--- src/rtl/ndata_serializer_pkg.sv ---
// Shared definitions for the N-wide <-> narrow width converters.
// Holds the beat-holder state type, the index-width helper and the
// one-hot / lowest-set-bit functions reused by other width converters.
// Vectors up to MAX_VEC_W bits wide are supported by the helper functions.
package ndata_serializer_pkg;

    localparam int MAX_VEC_W = 64;

    // Beat holder: EMPTY waits for a beat, DRAIN is emitting its elements.
    typedef enum logic {
        ST_EMPTY = 1'b0,
        ST_DRAIN = 1'b1
    } beat_state_e;

    // Width of an element index; never below one bit so N==1 stays legal.
    function automatic int idx_w(input int n);
        if (n > 1) begin
            return $clog2(n);
        end else begin
            return 1;
        end
    endfunction

    // Isolates the lowest set bit of v (all zero when v is zero).
    function automatic logic [MAX_VEC_W-1:0] lsb_onehot(input logic [MAX_VEC_W-1:0] v);
        return v & (~v + MAX_VEC_W'(1));
    endfunction

    // True when exactly one bit of v is set.
    function automatic logic is_single_bit(input logic [MAX_VEC_W-1:0] v);
        return (v != {MAX_VEC_W{1'b0}}) &&
               ((v & (v - MAX_VEC_W'(1))) == {MAX_VEC_W{1'b0}});
    endfunction

endpackage

--- src/rtl/ndata_serializer_priority_encoder.sv ---
// Lowest-set-bit priority encoder: turns the remaining-element mask into a
// one-hot select, its binary index and an any-set flag.
// WIDTH must not exceed ndata_serializer_pkg::MAX_VEC_W.
module priority_encoder
    import ndata_serializer_pkg::*;
#(
    parameter int WIDTH = 8,
    parameter int IDX_W = idx_w(WIDTH)
) (
    input  logic [WIDTH-1:0] req,
    output logic [WIDTH-1:0] onehot,
    output logic [IDX_W-1:0] idx,
    output logic             any
);

    // Pick the lowest requesting bit and encode its position.
    always_comb begin
        onehot = WIDTH'(lsb_onehot(MAX_VEC_W'(req)));
        idx    = {IDX_W{1'b0}};
        for (int i = 0; i < WIDTH; i++) begin
            if (onehot[i]) begin
                idx = idx | IDX_W'(i);
            end else begin
                idx = idx;
            end
        end
        any = (req != {WIDTH{1'b0}});
    end

endmodule

--- src/rtl/ndata_serializer.sv ---
// Narrowing width converter: holds one N-element beat and emits its elements
// one per cycle, lowest index first, preserving packet framing on last.
// Optional feature macro: NDATA_SERIALIZER_SKIP_EN -- when defined, elements
// with keep=0 are skipped and an all-empty last beat becomes one keep=0 marker;
// when undefined, all N elements are emitted with their keep bits forwarded.
module ndata_serializer
    import ndata_serializer_pkg::*;
#(
    parameter int DATA_W       = 8,
    parameter int NUM_ELEMENTS = 8
) (
    input  logic                           clk,
    input  logic                           rst,
    input  logic [NUM_ELEMENTS*DATA_W-1:0] in_data,
    input  logic [NUM_ELEMENTS-1:0]        in_keep,
    input  logic                           in_last,
    input  logic                           in_valid,
    output logic                           in_ready,
    output logic [DATA_W-1:0]              out_data,
    output logic                           out_keep,
    output logic                           out_last,
    output logic                           out_valid,
    input  logic                           out_ready
);

    localparam int N     = NUM_ELEMENTS;
    localparam int IDX_W = idx_w(N);

    beat_state_e             state_q, state_d;
    logic [N*DATA_W-1:0]     data_q, data_d;
    logic                    last_q, last_d;
    logic [N-1:0]            rem_q, rem_d;
`ifdef NDATA_SERIALIZER_SKIP_EN
    logic                    marker_q, marker_d;
    logic                    load_marker_s;
`else
    logic [N-1:0]            keep_q, keep_d;
`endif

    logic [N-1:0]            rem_onehot_s;
    logic [IDX_W-1:0]        idx_s;
    logic                    rem_any_s;
    logic                    beat_vld_s;
    logic                    rem_single_s;
    logic                    out_fire_s;
    logic                    in_fire_s;
    logic [N-1:0]            load_rem_s;

    priority_encoder #(
        .WIDTH (N),
        .IDX_W (IDX_W)
    ) u_penc (
        .req    (rem_q),
        .onehot (rem_onehot_s),
        .idx    (idx_s),
        .any    (rem_any_s)
    );

    // Output element selection and both handshakes.
    always_comb begin
        beat_vld_s   = (state_q == ST_DRAIN);
        rem_single_s = is_single_bit(MAX_VEC_W'(rem_q));
        out_valid    = beat_vld_s && rem_any_s;
        out_data     = data_q[idx_s*DATA_W +: DATA_W];
        // The lowest remaining element is also the highest only when it is the last one left.
        out_last     = out_valid && last_q && rem_single_s;
`ifdef NDATA_SERIALIZER_SKIP_EN
        out_keep     = out_valid && !marker_q;
`else
        out_keep     = out_valid && keep_q[idx_s];
`endif
        out_fire_s   = out_valid && out_ready;
        // Taking the final element frees the register in the same edge: no bubble.
        in_ready     = !beat_vld_s || (out_fire_s && rem_single_s);
        in_fire_s    = in_valid && in_ready;
    end

    // Remaining-element mask to load for the incoming beat.
    always_comb begin
`ifdef NDATA_SERIALIZER_SKIP_EN
        load_marker_s = 1'b0;
        if (in_keep != {N{1'b0}}) begin
            load_rem_s = in_keep;
        end else if (in_last) begin
            // Empty last beat still closes the packet: emit element 0 flagged keep=0.
            load_rem_s    = N'(1'b1);
            load_marker_s = 1'b1;
        end else begin
            load_rem_s = {N{1'b0}};
        end
`else
        load_rem_s = {N{1'b1}};
`endif
    end

    // Beat holder next state: load on accept, retire one element per output transfer.
    always_comb begin
        state_d  = state_q;
        data_d   = data_q;
        last_d   = last_q;
        rem_d    = rem_q;
`ifdef NDATA_SERIALIZER_SKIP_EN
        marker_d = marker_q;
`else
        keep_d   = keep_q;
`endif
        case (state_q)
            ST_EMPTY, ST_DRAIN: begin
                if (in_fire_s) begin
                    data_d   = in_data;
                    last_d   = in_last;
                    rem_d    = load_rem_s;
`ifdef NDATA_SERIALIZER_SKIP_EN
                    marker_d = load_marker_s;
`else
                    keep_d   = in_keep;
`endif
                    // A beat with nothing to emit is dropped without occupying the register.
                    if (load_rem_s != {N{1'b0}}) begin
                        state_d = ST_DRAIN;
                    end else begin
                        state_d = ST_EMPTY;
                    end
                end else if (out_fire_s) begin
                    rem_d = rem_q & ~rem_onehot_s;
                    if ((rem_q & ~rem_onehot_s) == {N{1'b0}}) begin
                        state_d = ST_EMPTY;
                    end else begin
                        state_d = ST_DRAIN;
                    end
                end else begin
                    state_d = state_q;
                end
            end
            default: begin
                state_d = ST_EMPTY;
                rem_d   = {N{1'b0}};
            end
        endcase
    end

    // Beat register, mask and holder state; reset discards any partial beat.
    always_ff @(posedge clk or posedge rst) begin
        if (rst) begin
            state_q  <= ST_EMPTY;
            data_q   <= {(N*DATA_W){1'b0}};
            last_q   <= 1'b0;
            rem_q    <= {N{1'b0}};
`ifdef NDATA_SERIALIZER_SKIP_EN
            marker_q <= 1'b0;
`else
            keep_q   <= {N{1'b0}};
`endif
        end else begin
            state_q  <= state_d;
            data_q   <= data_d;
            last_q   <= last_d;
            rem_q    <= rem_d;
`ifdef NDATA_SERIALIZER_SKIP_EN
            marker_q <= marker_d;
`else
            keep_q   <= keep_d;
`endif
        end
    end

endmodule

--- config.mk ---
export PLATFORM = asap7
export DESIGN_NAME = ndata_serializer
export DESIGN_NICKNAME = d
export VERILOG_FILES = /design/src/rtl/ndata_serializer_pkg.sv /design/src/rtl/ndata_serializer_priority_encoder.sv /design/src/rtl/ndata_serializer.sv
export SDC_FILE = /design/constraint.sdc
export NUM_CORES = 1
export LEC_CHECK = 0
export ABC_AREA = 0
export BUFFER_PORTS_ARGS = -buffer_cell BUFx4_ASAP7_75t_R
export CAP_MARGIN = 40
export CORE_MARGIN = 3
export CORE_UTILIZATION = 45
export CORNER = TC
export CTS_CLUSTER_SIZE = 14
export DETAILED_ROUTE_END_ITERATION = 8
export GPL_ROUTABILITY_DRIVEN = 0
export PLACE_DENSITY = 0.7
export SYNTH_ARGS = -nofsm -noshare
export SYNTH_HDL_FRONTEND = slang
export SYNTH_SLANG_ARGS = --single-unit
--- constraint.sdc ---
# times in ps, capacitances in fF
create_clock -name clk -period 340 [get_ports clk]
set_clock_uncertainty 15 [all_clocks]
set_input_delay 51 -clock clk [delete_from_list [all_inputs] [get_ports clk]]
set_output_delay 51 -clock clk [all_outputs]
set_load 0.5 [all_outputs]
==> results of run 1 <==
layout by cell type (no fill, tap or decap), types with 3 or more instances in the layout:
master / synthesis / routed
AND3x1: 8 / 6
BUFx12f: 7 / 10
NOR2x1: 74 / 35
BUFx3: 12 / 42
NAND2x1: 22 / 22
NOR2x2: 0 / 39
BUFx4: 0 / 85
AO32x2: 1 / 3
AOI21x1: 3 / 3
DFFASRHQNx1: 82 / 82
OA31x2: 6 / 6
AND2x4: 0 / 7
OAI21x1: 8 / 8
AOI221x1: 19 / 19
BUFx6f: 1 / 37
INVx1: 11 / 9
BUFx2: 13 / 83
AO21x2: 53 / 53
AND2x2: 15 / 7
OA21x2: 6 / 6
AO21x1: 35 / 35
TIEHIx1: 1 / 82
OA211x2: 3 / 3
OR3x1: 10 / 10
AND4x1: 11 / 10
BUFx4f: 1 / 8
synthesized netlist by cell type (2+ instances only):
| library cell | count |
|---|---|
| BUFx3 | 12 |
| AO21x2 | 53 |
| BUFx12f | 7 |
| AND3x1 | 8 |
| NAND2x1 | 22 |
| AOI21x1 | 3 |
| AOI22x1 | 2 |
| INVx1 | 11 |
| AOI221x1 | 19 |
| DFFASRHQNx1 | 82 |
| OA211x2 | 3 |
| AO21x1 | 35 |
| OA31x2 | 6 |
| AND2x2 | 15 |
| OR3x1 | 10 |
| BUFx2 | 13 |
| OA21x2 | 6 |
| AND4x1 | 11 |
| OAI21x1 | 8 |
| NOR2x1 | 74 |
critical path: stages (launching register included):
cell	delay, ps
DFFASRHQNx1	78
AND4x2	50
OA21x2	33
BUFx6f	24
AND2x4	20
AOI221x1	11
OR3x1	34
OA31x2	29
BUFx6f	17
power by group through the flow:
stage | logic, W | clock network (W) | registers [W]
global route | 0.00181 | 0.000182 | 0.000664
floorplan | 0.00108 | 0 | 0.000605
CTS | 0.00158 | 0.000173 | 0.000629
detailed placement | 0.00139 | 0 | 0.000634
global placement | 0.00138 | 0 | 0.000633
finish | 0.00174 | 0.000173 | 0.000655
kinds of logic (layout without fill, tap and decap cells):
| logic type | count (synthesis) | in the layout | share of synthesized area |
|---|---|---|---|
| AO/OA/AOI/OAI | 142 | 144 | 0.264 |
| adder cells (fa/ha/maj) | 1 | 1 | 0.00198 |
| buffers and inverters | 45 | 279 | 0.0692 |
| flip-flops | 82 | 82 | 0.470 |
| other | 1 | 82 | 0.000661 |
| AND/OR/NAND/NOR | 144 | 144 | 0.194 |
layout make-up:
type,count,area (um2),area share
Inverter,11,0.510,0.00514
Sequential cell,82,31.1,0.313
Clock inverter,1,0.102,0.00103
Tie cell,82,3.59,0.0361
Timing Repair Buffer,252,26.3,0.264
Multi-Input combinational cell,289,33.7,0.339
Clock buffer,15,1.49,0.0150
Tap cell,88,2.57,0.0258
sequential cells by signal, summed over array words and instances, names as in the netlist:
| name | flops |
|---|---|
| beat_vld_s | 1 |
| last_q | 1 |
| keep_q | 8 |
| data_q | 64 |
| rem_q | 8 |
worst min-delay path by stage:
| stage | start | end | slack, ps |
|---|---|---|---|
| floorplan | in_valid | beat_vld_s | 39 |
| global placement | rem_q[2] | rem_q[2] | 57 |
| detailed placement | rem_q[2] | rem_q[2] | 58 |
| CTS | out_ready | rem_q[0] | 1 |
| global route | out_ready | rem_q[0] | 3 |
| finish | out_ready | rem_q[0] | 7 |
metrics by stage:
stage           util  cells
6_report       0.691    820
5_1_grt        0.691    820
4_1_cts        0.653    800
3_5_place_dp   0.575    688
3_3_place_gp   0.575    688
2_1_floorplan      -    496
per-layer routing:
metal  GRT usage  up-vias  share of wire
M1             -     2000              -
M2         0.139     3029           0.33
M3         0.128      392           0.48
M4        0.0347       70           0.14
M5        0.0311        0          0.057
M6             0        0              0
M7             0        -              0
timing repair:
action                                  in CTS  in global routing
pin swaps                                   21                 41
setup buffers                                8                 23
gates resized for setup                     64                 81
endpoints found under the setup margin      86                 89
cloned                                      13                  7
hold buffers                                75                  0
endpoints found under the hold margin       83                  0
==> impl_metrics.json, run 1 <==
{
  "num_io_pins": 89,
  "dp_hpwl_mm": 1.27,
  "fin_crit_sh": 1.26,
  "r2r_cells": 12,
  "vdd_drop_max_mv": 6.61,
  "rr_endpoint": "data_q[20]",
  "hold-worst-slack_ps": 7.31,
  "grt.total_usage": 0.0678,
  "grt_max_degree": 59,
  "drt_wl_total_mm": 1.88,
  "synth_top_area_cell": "DFFASRHQNx1",
  "critPathMaxFanout": 6,
  "wire_per_inst_um": 2.29,
  "netlist_area_um2": 66.1,
  "reg2reg_slack_ps": -69,
  "max_freq_mhz": 2330,
  "worstReg2RegStart": "rem_q[1]",
  "drive_above_1_share": 0.552,
  "hold_violations": 0,
  "finalPower_w": 0.00257,
  "rsz0062_at_grt": "true",
  "wl_m4_um": 262,
  "ys_seq_elements": 82,
  "tightest_slew_ps": 121,
  "worstPathArrival_ps": 363,
  "fillers": 659,
  "power_frac_seq": 0.255,
  "synth_ff_type": "DFFASRHQNx1",
  "worst_ep_required_time_ps": 274,
  "clk_latency_ps": 64,
  "grt_pass1_vias": 5071,
  "final-setup-viol-count": 93,
  "vias_per_cell": 6.70,
  "outcome": "finished with violations",
  "routed-wl-m3_um": 891,
  "drv_slew": 0,
  "worst_setup_path_start_kind": "register",
  "clkPwrFrac": 0.067,
  "diodes": 0,
  "clock-root-buffer": "BUFx4",
  "clkTransAtPathRegs_ps": 24,
  "synth_area_leaders": "DFFASRHQNx1 47%, NOR2x1 9.8%, AO21x2 8.2%",
  "syn_to_final_growth_pct": 50.2,
  "min_path_cells": 3,
  "violations": "setup timing",
  "ant_nets": 0,
  "p_sw_w": 0.000983,
  "numPortBuffers": 88,
  "wl_m2_um": 614,
  "startpoint": "rem_q[1]",
  "synth_cells": 415,
  "start_util": 0.460,
  "final_cell_area_um2": 99.3,
  "cts_made_buffers": 9,
  "overflow": 0,
  "max_slew_margin": 0.622,
  "critical_path.endpoint_type": "primary output",
  "hold_class": "primary input to register",
  "pre_cts_ws_ps": -21.5,
  "fin_nets": 804,
  "ys_types": 35,
  "yosys.area.top_type_share": 0.470,
  "powerDensity_mw_per_mm2": 25900,
  "rows": 44,
  "h-tree-depth": 3,
  "firstDrtPassIters": 4,
  "synth_warnings": 1,
  "clockBufferDepth": 2,
  "leakage_nw": 80.0,
  "p_int_w": 0.00159,
  "dieArea_um2": 328,
  "cts_tree": "built",
  "combPwrFrac": 0.678,
  "synthArstFlopShare": 1.00,
  "avgSynthCellArea_um2": 0.159,
  "setup_ws_ps": -88.6,
  "place_area_um2": 82.7,
  "die_y_um": 18.1,
  "fp.dieW_um": 18.1,
  "maxCapViolations": 0,
  "fin_crit_ps": 429,
  "grt_pass1_wl_mm": 2.79,
  "critPathCapture": "out_data[3]",
  "core-area_um2": 144,
  "num_vias": 5491,
  "final.setup.tns_ps": -4917,
  "crit_type": "register to primary output",
  "drc": 0,
  "drt_iter0_drc": 104,
  "ys_seq_area_frac": 0.470,
  "p_sw_frac": 0.382,
  "clock-sinks": 82
}
(Power assumes the default switching activity.)
==> run 2: changes to the inputs <==
- SKIP_LAST_GASP: unset -> 1
==> run 2 against run 1 <==
Routed wire length shrank 1.8%. Critical path depth is the same. The run still ends with setup timing unresolved. First-iteration DRC count grew 29%. Worst setup slack is essentially flat. Critical endpoint is now out_keep. Final area shrank 0.66%. Core utilization shrank 0.46 points. Sequential power is essentially flat. Global-route usage is essentially flat. Combinational power is essentially flat. Clock power is essentially flat.
==> impl_metrics.json, run 2 (synthesis gave the netlist of run 1 again) <==
{
  "mostFrequentLayoutCell": "BUFx4",
  "dp_cells": 688,
  "worstPathArrival_ps": 363,
  "tightest_slew_ps": 114,
  "crit_path_frequent_cell": "AO21x1",
  "clkTransAtPathRegs_ps": 25,
  "wl_m2_um": 587,
  "max_freq_mhz": 2330,
  "drt_wl_total_mm": 1.84,
  "wl_m4_um": 263,
  "clock-sinks": 82,
  "num_vias": 5394,
  "clockBufferDepth": 2,
  "core-area_um2": 144,
  "dieArea_um2": 328,
  "diodes": 0,
  "cpMaxStageDelayCell": "DFFASRHQNx1",
  "drive_above_1_share": 0.549,
  "fin_crit_sh": 1.26,
  "vdd_drop_max_mv": 6.45,
  "routed-wl-m3_um": 884,
  "powerDensity_mw_per_mm2": 25800,
  "drc": 0,
  "postLayoutCoreUtil": 0.687,
  "syn_to_final_growth_pct": 49.2,
  "worst_setup_path_start_kind": "register",
  "cts_tree": "built",
  "num_io_pins": 89,
  "outcome": "finished with violations",
  "crit_type": "register to primary output",
  "largest_register": "data_q",
  "maxCapViolations": 0,
  "hold_class": "primary input to register",
  "dp_hpwl_mm": 1.27,
  "critPathMaxFanout": 5,
  "largest_reg_flops": 64,
  "grt_max_degree": 59,
  "firstDrtPassIters": 4,
  "grt_pass1_wl_mm": 2.79,
  "start_util": 0.460,
  "violations": "setup timing",
  "numPortBuffers": 88,
  "fin_nets": 799,
  "rsz0062_at_grt": "true",
  "cts_made_buffers": 9,
  "drv_slew": 0,
  "hold_violations": 0,
  "grt_pass1_vias": 5079,
  "final_cell_mix": "87 x BUFx4, 82 x DFFASRHQNx1, 82 x TIEHIx1, 82 x BUFx2, 53 x AO21x2",
  "layout_top_registers": "data_q x64, keep_q x8, rem_q x8",
  "wire_per_inst_um": 2.26,
  "critical_path.endpoint_type": "primary output",
  "final-setup-viol-count": 91,
  "leakage_nw": 78.3,
  "path_cells": "NAND2x1, AO21x1, AND2x2, BUFx6f, AO21x1, OAI22x1, OA221x2, BUFx4",
  "vias_per_cell": 6.62,
  "fin_crit_ps": 429,
  "rows": 44,
  "die_y_um": 18.1,
  "cp_slowest_stage_delay_ps": 78,
  "drt_iter0_drc": 134,
  "fp.dieW_um": 18.1,
  "worst_ep_required_time_ps": 274,
  "h-tree-depth": 3,
  "ant_nets": 0,
  "final_cells": 815,
  "grt.total_usage": 0.0677,
  "overflow": 0,
  "clk_latency_ps": 64,
  "clock-root-buffer": "BUFx4",
  "max_slew_margin": 0.643,
  "setup_ws_ps": -88.7
}
==> run 2: cell type report <==
class,instances,area [um2]
Tap cell,88,2.57
Clock inverter,1,0.102
Sequential cell,82,31.1
Inverter,11,0.496
Timing Repair Buffer,247,25.5
Clock buffer,15,1.49
Multi-Input combinational cell,289,33.8
Fill cell,660,45.0
Tie cell,82,3.59
==> run 2: timing repair <==
| action | 4_1_cts | 5_1_grt |
|---|---|---|
| endpoints found under the hold margin | 83 | 0 |
| resized for setup | 59 | 72 |
| gates cloned | 13 | 3 |
| endpoints found under the setup margin | 86 | 91 |
| pin swaps | 16 | 21 |
| setup buffers | 8 | 21 |
| hold buffers | 75 | 0 |
==> run 2: critical path: cells and delay by family, from the launching register on <==
kind | cells | cell delay [ps]
AOI/OAI and AO/OA | 4 | 103
buffers and inverters | 2 | 48
and+or+nand+nor | 2 | 67
DFF | 1 | 78
==> run 2: final timing paths <==
check,startpoint,to,slack (ps),cells after the start
worst max-delay path,rem_q[7],out_keep,-89,8
worst min-delay path,out_ready,rem_q[0],7,3
worst max register to register,rem_q[1],data_q[11],-55,11
worst min register to register,rem_q[2],rem_q[2],57,2
max in group asynchronous,rst,data_q[19],185,4
min in group asynchronous,rst,data_q[40],14,3
==> run 2: metrics by stage <==
step / TNS, ps / hold WS, ps / area, um2 / total power [W] / setup WS (ps)
final: -4141 / 6.87 / 98.7 / 0.00255 / -88.7
after global routing: -5202 / 2.57 / 98.7 / 0.00264 / -101
after CTS: -2315 / 1.42 / 93.6 / 0.00237 / -89.5
after detailed placement: -1150 / 58.4 / 82.7 / 0.00203 / -21.5
after global placement: -1013 / 57.1 / 82.7 / 0.00201 / -19.6
after floorplan: -30.5 / 39.2 / 70.2 / 0.00169 / -4.03
==> run 2: per-layer routing <==
layer,up-vias,share of wire,global-route usage
M7,-,0,0
M6,0,0,0
M5,0,0.057,0.0311
M4,73,0.14,0.0355
M3,404,0.48,0.129
M2,2927,0.32,0.137
M1,1990,-,-
==> run 2: report_power, final <==
part | internal [W] | total [W] | switching [W]
registers | 0.000493 | 0.000655 | 0.000162
logic | 0.00100 | 0.00172 | 0.000716
clock network | 0.0000761 | 0.000173 | 0.0000967
==> run 3: changes to the inputs <==
- CELL_PAD_IN_SITES_DETAIL_PLACEMENT: unset -> 0
- CELL_PAD_IN_SITES_GLOBAL_PLACEMENT: unset -> 2
- CORE_MARGIN: 3 -> unset
- CORE_UTILIZATION: 45 -> 35
- PLACE_DENSITY: 0.7 -> unset
- PLACE_DENSITY_LB_ADDON: unset -> 0.1
==> run 3 against run 2 <==
Register-to-register slack improved by 6 ps. Clock power increased by 3%. Cell count increased by 2.7%. The run still ends with setup timing unresolved. Critical path depth unchanged.
==> impl_metrics.json, run 3 (synthesis gave the netlist of run 1 again) <==
{
  "fillers": 986,
  "hold_end": "rem_q[0]",
  "place_area_um2": 82.7,
  "max_slew_margin": 0.574,
  "clkTransAtPathRegs_ps": 29,
  "vias_per_cell": 6.37,
  "dieArea_um2": 248,
  "min_path_cells": 3,
  "mostFrequentLayoutCell": "BUFx4",
  "drt_wl_total_mm": 1.79,
  "dp_cells": 698,
  "clockBufferDepth": 2,
  "dp_hpwl_mm": 1.21,
  "final_cells": 837,
  "rsz0062_at_grt": "true",
  "drive_above_1_share": 0.569,
  "overflow": 0,
  "drv_slew": 0,
  "worst_setup_path_start_kind": "register",
  "ant_nets": 0,
  "rr_endpoint": "data_q[5]",
  "wl_m4_um": 145,
  "final_cell_area_um2": 102,
  "cts_tree": "built",
  "outcome": "finished with violations",
  "largest_reg_flops": 64,
  "routed-wl-m3_um": 897,
  "h-tree-depth": 3,
  "tightest_slew_ps": 136,
  "final_cell_mix": "87 x BUFx4, 82 x DFFASRHQNx1, 82 x TIEHIx1",
  "fin_crit_ps": 429,
  "grt_pass1_wl_mm": 2.63,
  "drc": 0,
  "layout_top_registers": "data_q x64, keep_q x8, rem_q x8",
  "grt.total_usage": 0.0866,
  "wire_per_inst_um": 2.14,
  "core-area_um2": 185,
  "firstDrtPassIters": 3,
  "drt_iter0_drc": 103,
  "final-setup-viol-count": 88,
  "topRoutingLayerUsed": "M5",
  "maxCapViolations": 0,
  "die_y_um": 15.7,
  "worst_ep_required_time_ps": 274,
  "num_vias": 5333,
  "hold_violations": 0,
  "num_io_pins": 89,
  "critPathMaxFanout": 8,
  "grt_max_degree": 37,
  "fin_nets": 809,
  "reg2reg_slack_ps": -49,
  "setup_ws_ps": -89.4,
  "clock-root-buffer": "BUFx4",
  "r2r_cells": 11,
  "leakage_nw": 85.0,
  "fin_crit_sh": 1.26,
  "cts_made_buffers": 9,
  "fp.dieW_um": 15.7,
  "hold-worst-slack_ps": 6.39,
  "powerDensity_mw_per_mm2": 25700,
  "diodes": 0,
  "worstPathArrival_ps": 363,
  "postLayoutCoreUtil": 0.552,
  "largest_register": "data_q",
  "crit_type": "register to primary output",
  "worstReg2RegStart": "rem_q[1]",
  "clk_latency_ps": 67,
  "vdd_drop_max_mv": 6.37,
  "violations": "setup timing",
  "clock-sinks": 82,
  "syn_to_final_growth_pct": 54.6,
  "numPortBuffers": 88,
  "critical_path.endpoint_type": "primary output",
  "max_freq_mhz": 2330,
  "grt_pass1_vias": 5024,
  "rows": 50,
  "min_from": "out_ready",
  "hold_class": "primary input to register",
  "wl_m2_um": 697,
  "start_util": 0.357
}
[run 3: final cells by class]
cell class	instances	area, um2	share of cell area
Clock buffer	9	0.919	0.00898
Tie cell	82	3.59	0.0351
Timing Repair Buffer	256	27.9	0.273
Inverter	11	0.510	0.00499
Clock inverter	7	1.17	0.0114
Sequential cell	82	31.1	0.304
Multi-Input combinational cell	290	34.2	0.334
Tap cell	100	2.92	0.0285
[run 3: worst max path at each step]
stage             start     endpoint  slack (ps)
2_1_floorplan  rem_q[1]  out_data[5]          -4
3_3_place_gp   rem_q[1]  out_data[1]         -16
3_5_place_dp   rem_q[1]  out_data[1]         -21
4_1_cts        rem_q[4]  out_data[1]         -94
5_1_grt        rem_q[1]  out_data[7]        -102
6_report       rem_q[4]  out_data[1]         -89
[run 3: where the power goes]
| part | internal (W) | switching, W |
|---|---|---|
| Sequential | 0.000492 | 0.000169 |
| Combinational | 0.00106 | 0.000728 |
| Clock | 0.0000613 | 0.000117 |
| Total | 0.00161 | 0.00101 |
[run 3: worst max-delay path, stage by stage, from the launching register on]
cell,delay [ps]
DFFASRHQNx1,77
NAND2x1,24
OR5x1,55
BUFx6f,27
BUFx6f,20
AND4x1,15
OR3x1,28
OA31x2,29
BUFx4f,18
[run 3: stage by stage]
stage | setup slack (ps) | power (W) | TNS [ps]
finish | -89.4 | 0.00263 | -4088
global route | -102 | 0.00272 | -4814
CTS | -93.6 | 0.00241 | -3318
detailed placement | -21.0 | 0.00202 | -1011
global placement | -16.0 | 0.00202 | -651
floorplan | -4.03 | 0.00169 | -30.5
[run 3: layer usage]
layer / vias to the layer above / track usage
M7: - / 0
M6: 0 / 0
M5: 0 / 0.0212
M4: 53 / 0.0348
M3: 248 / 0.172
M2: 3023 / 0.196
M1: 2009 / -
[run 3: what timing repair did]
| action | in CTS | in global routing |
|---|---|---|
| gates resized for setup | 57 | 97 |
| setup buffers | 16 | 16 |
| pin swaps | 22 | 24 |
| cloned | 15 | 7 |
| endpoints found under the hold margin | 76 | 0 |
| hold buffers | 75 | 0 |
| endpoints found under the setup margin | 84 | 92 |
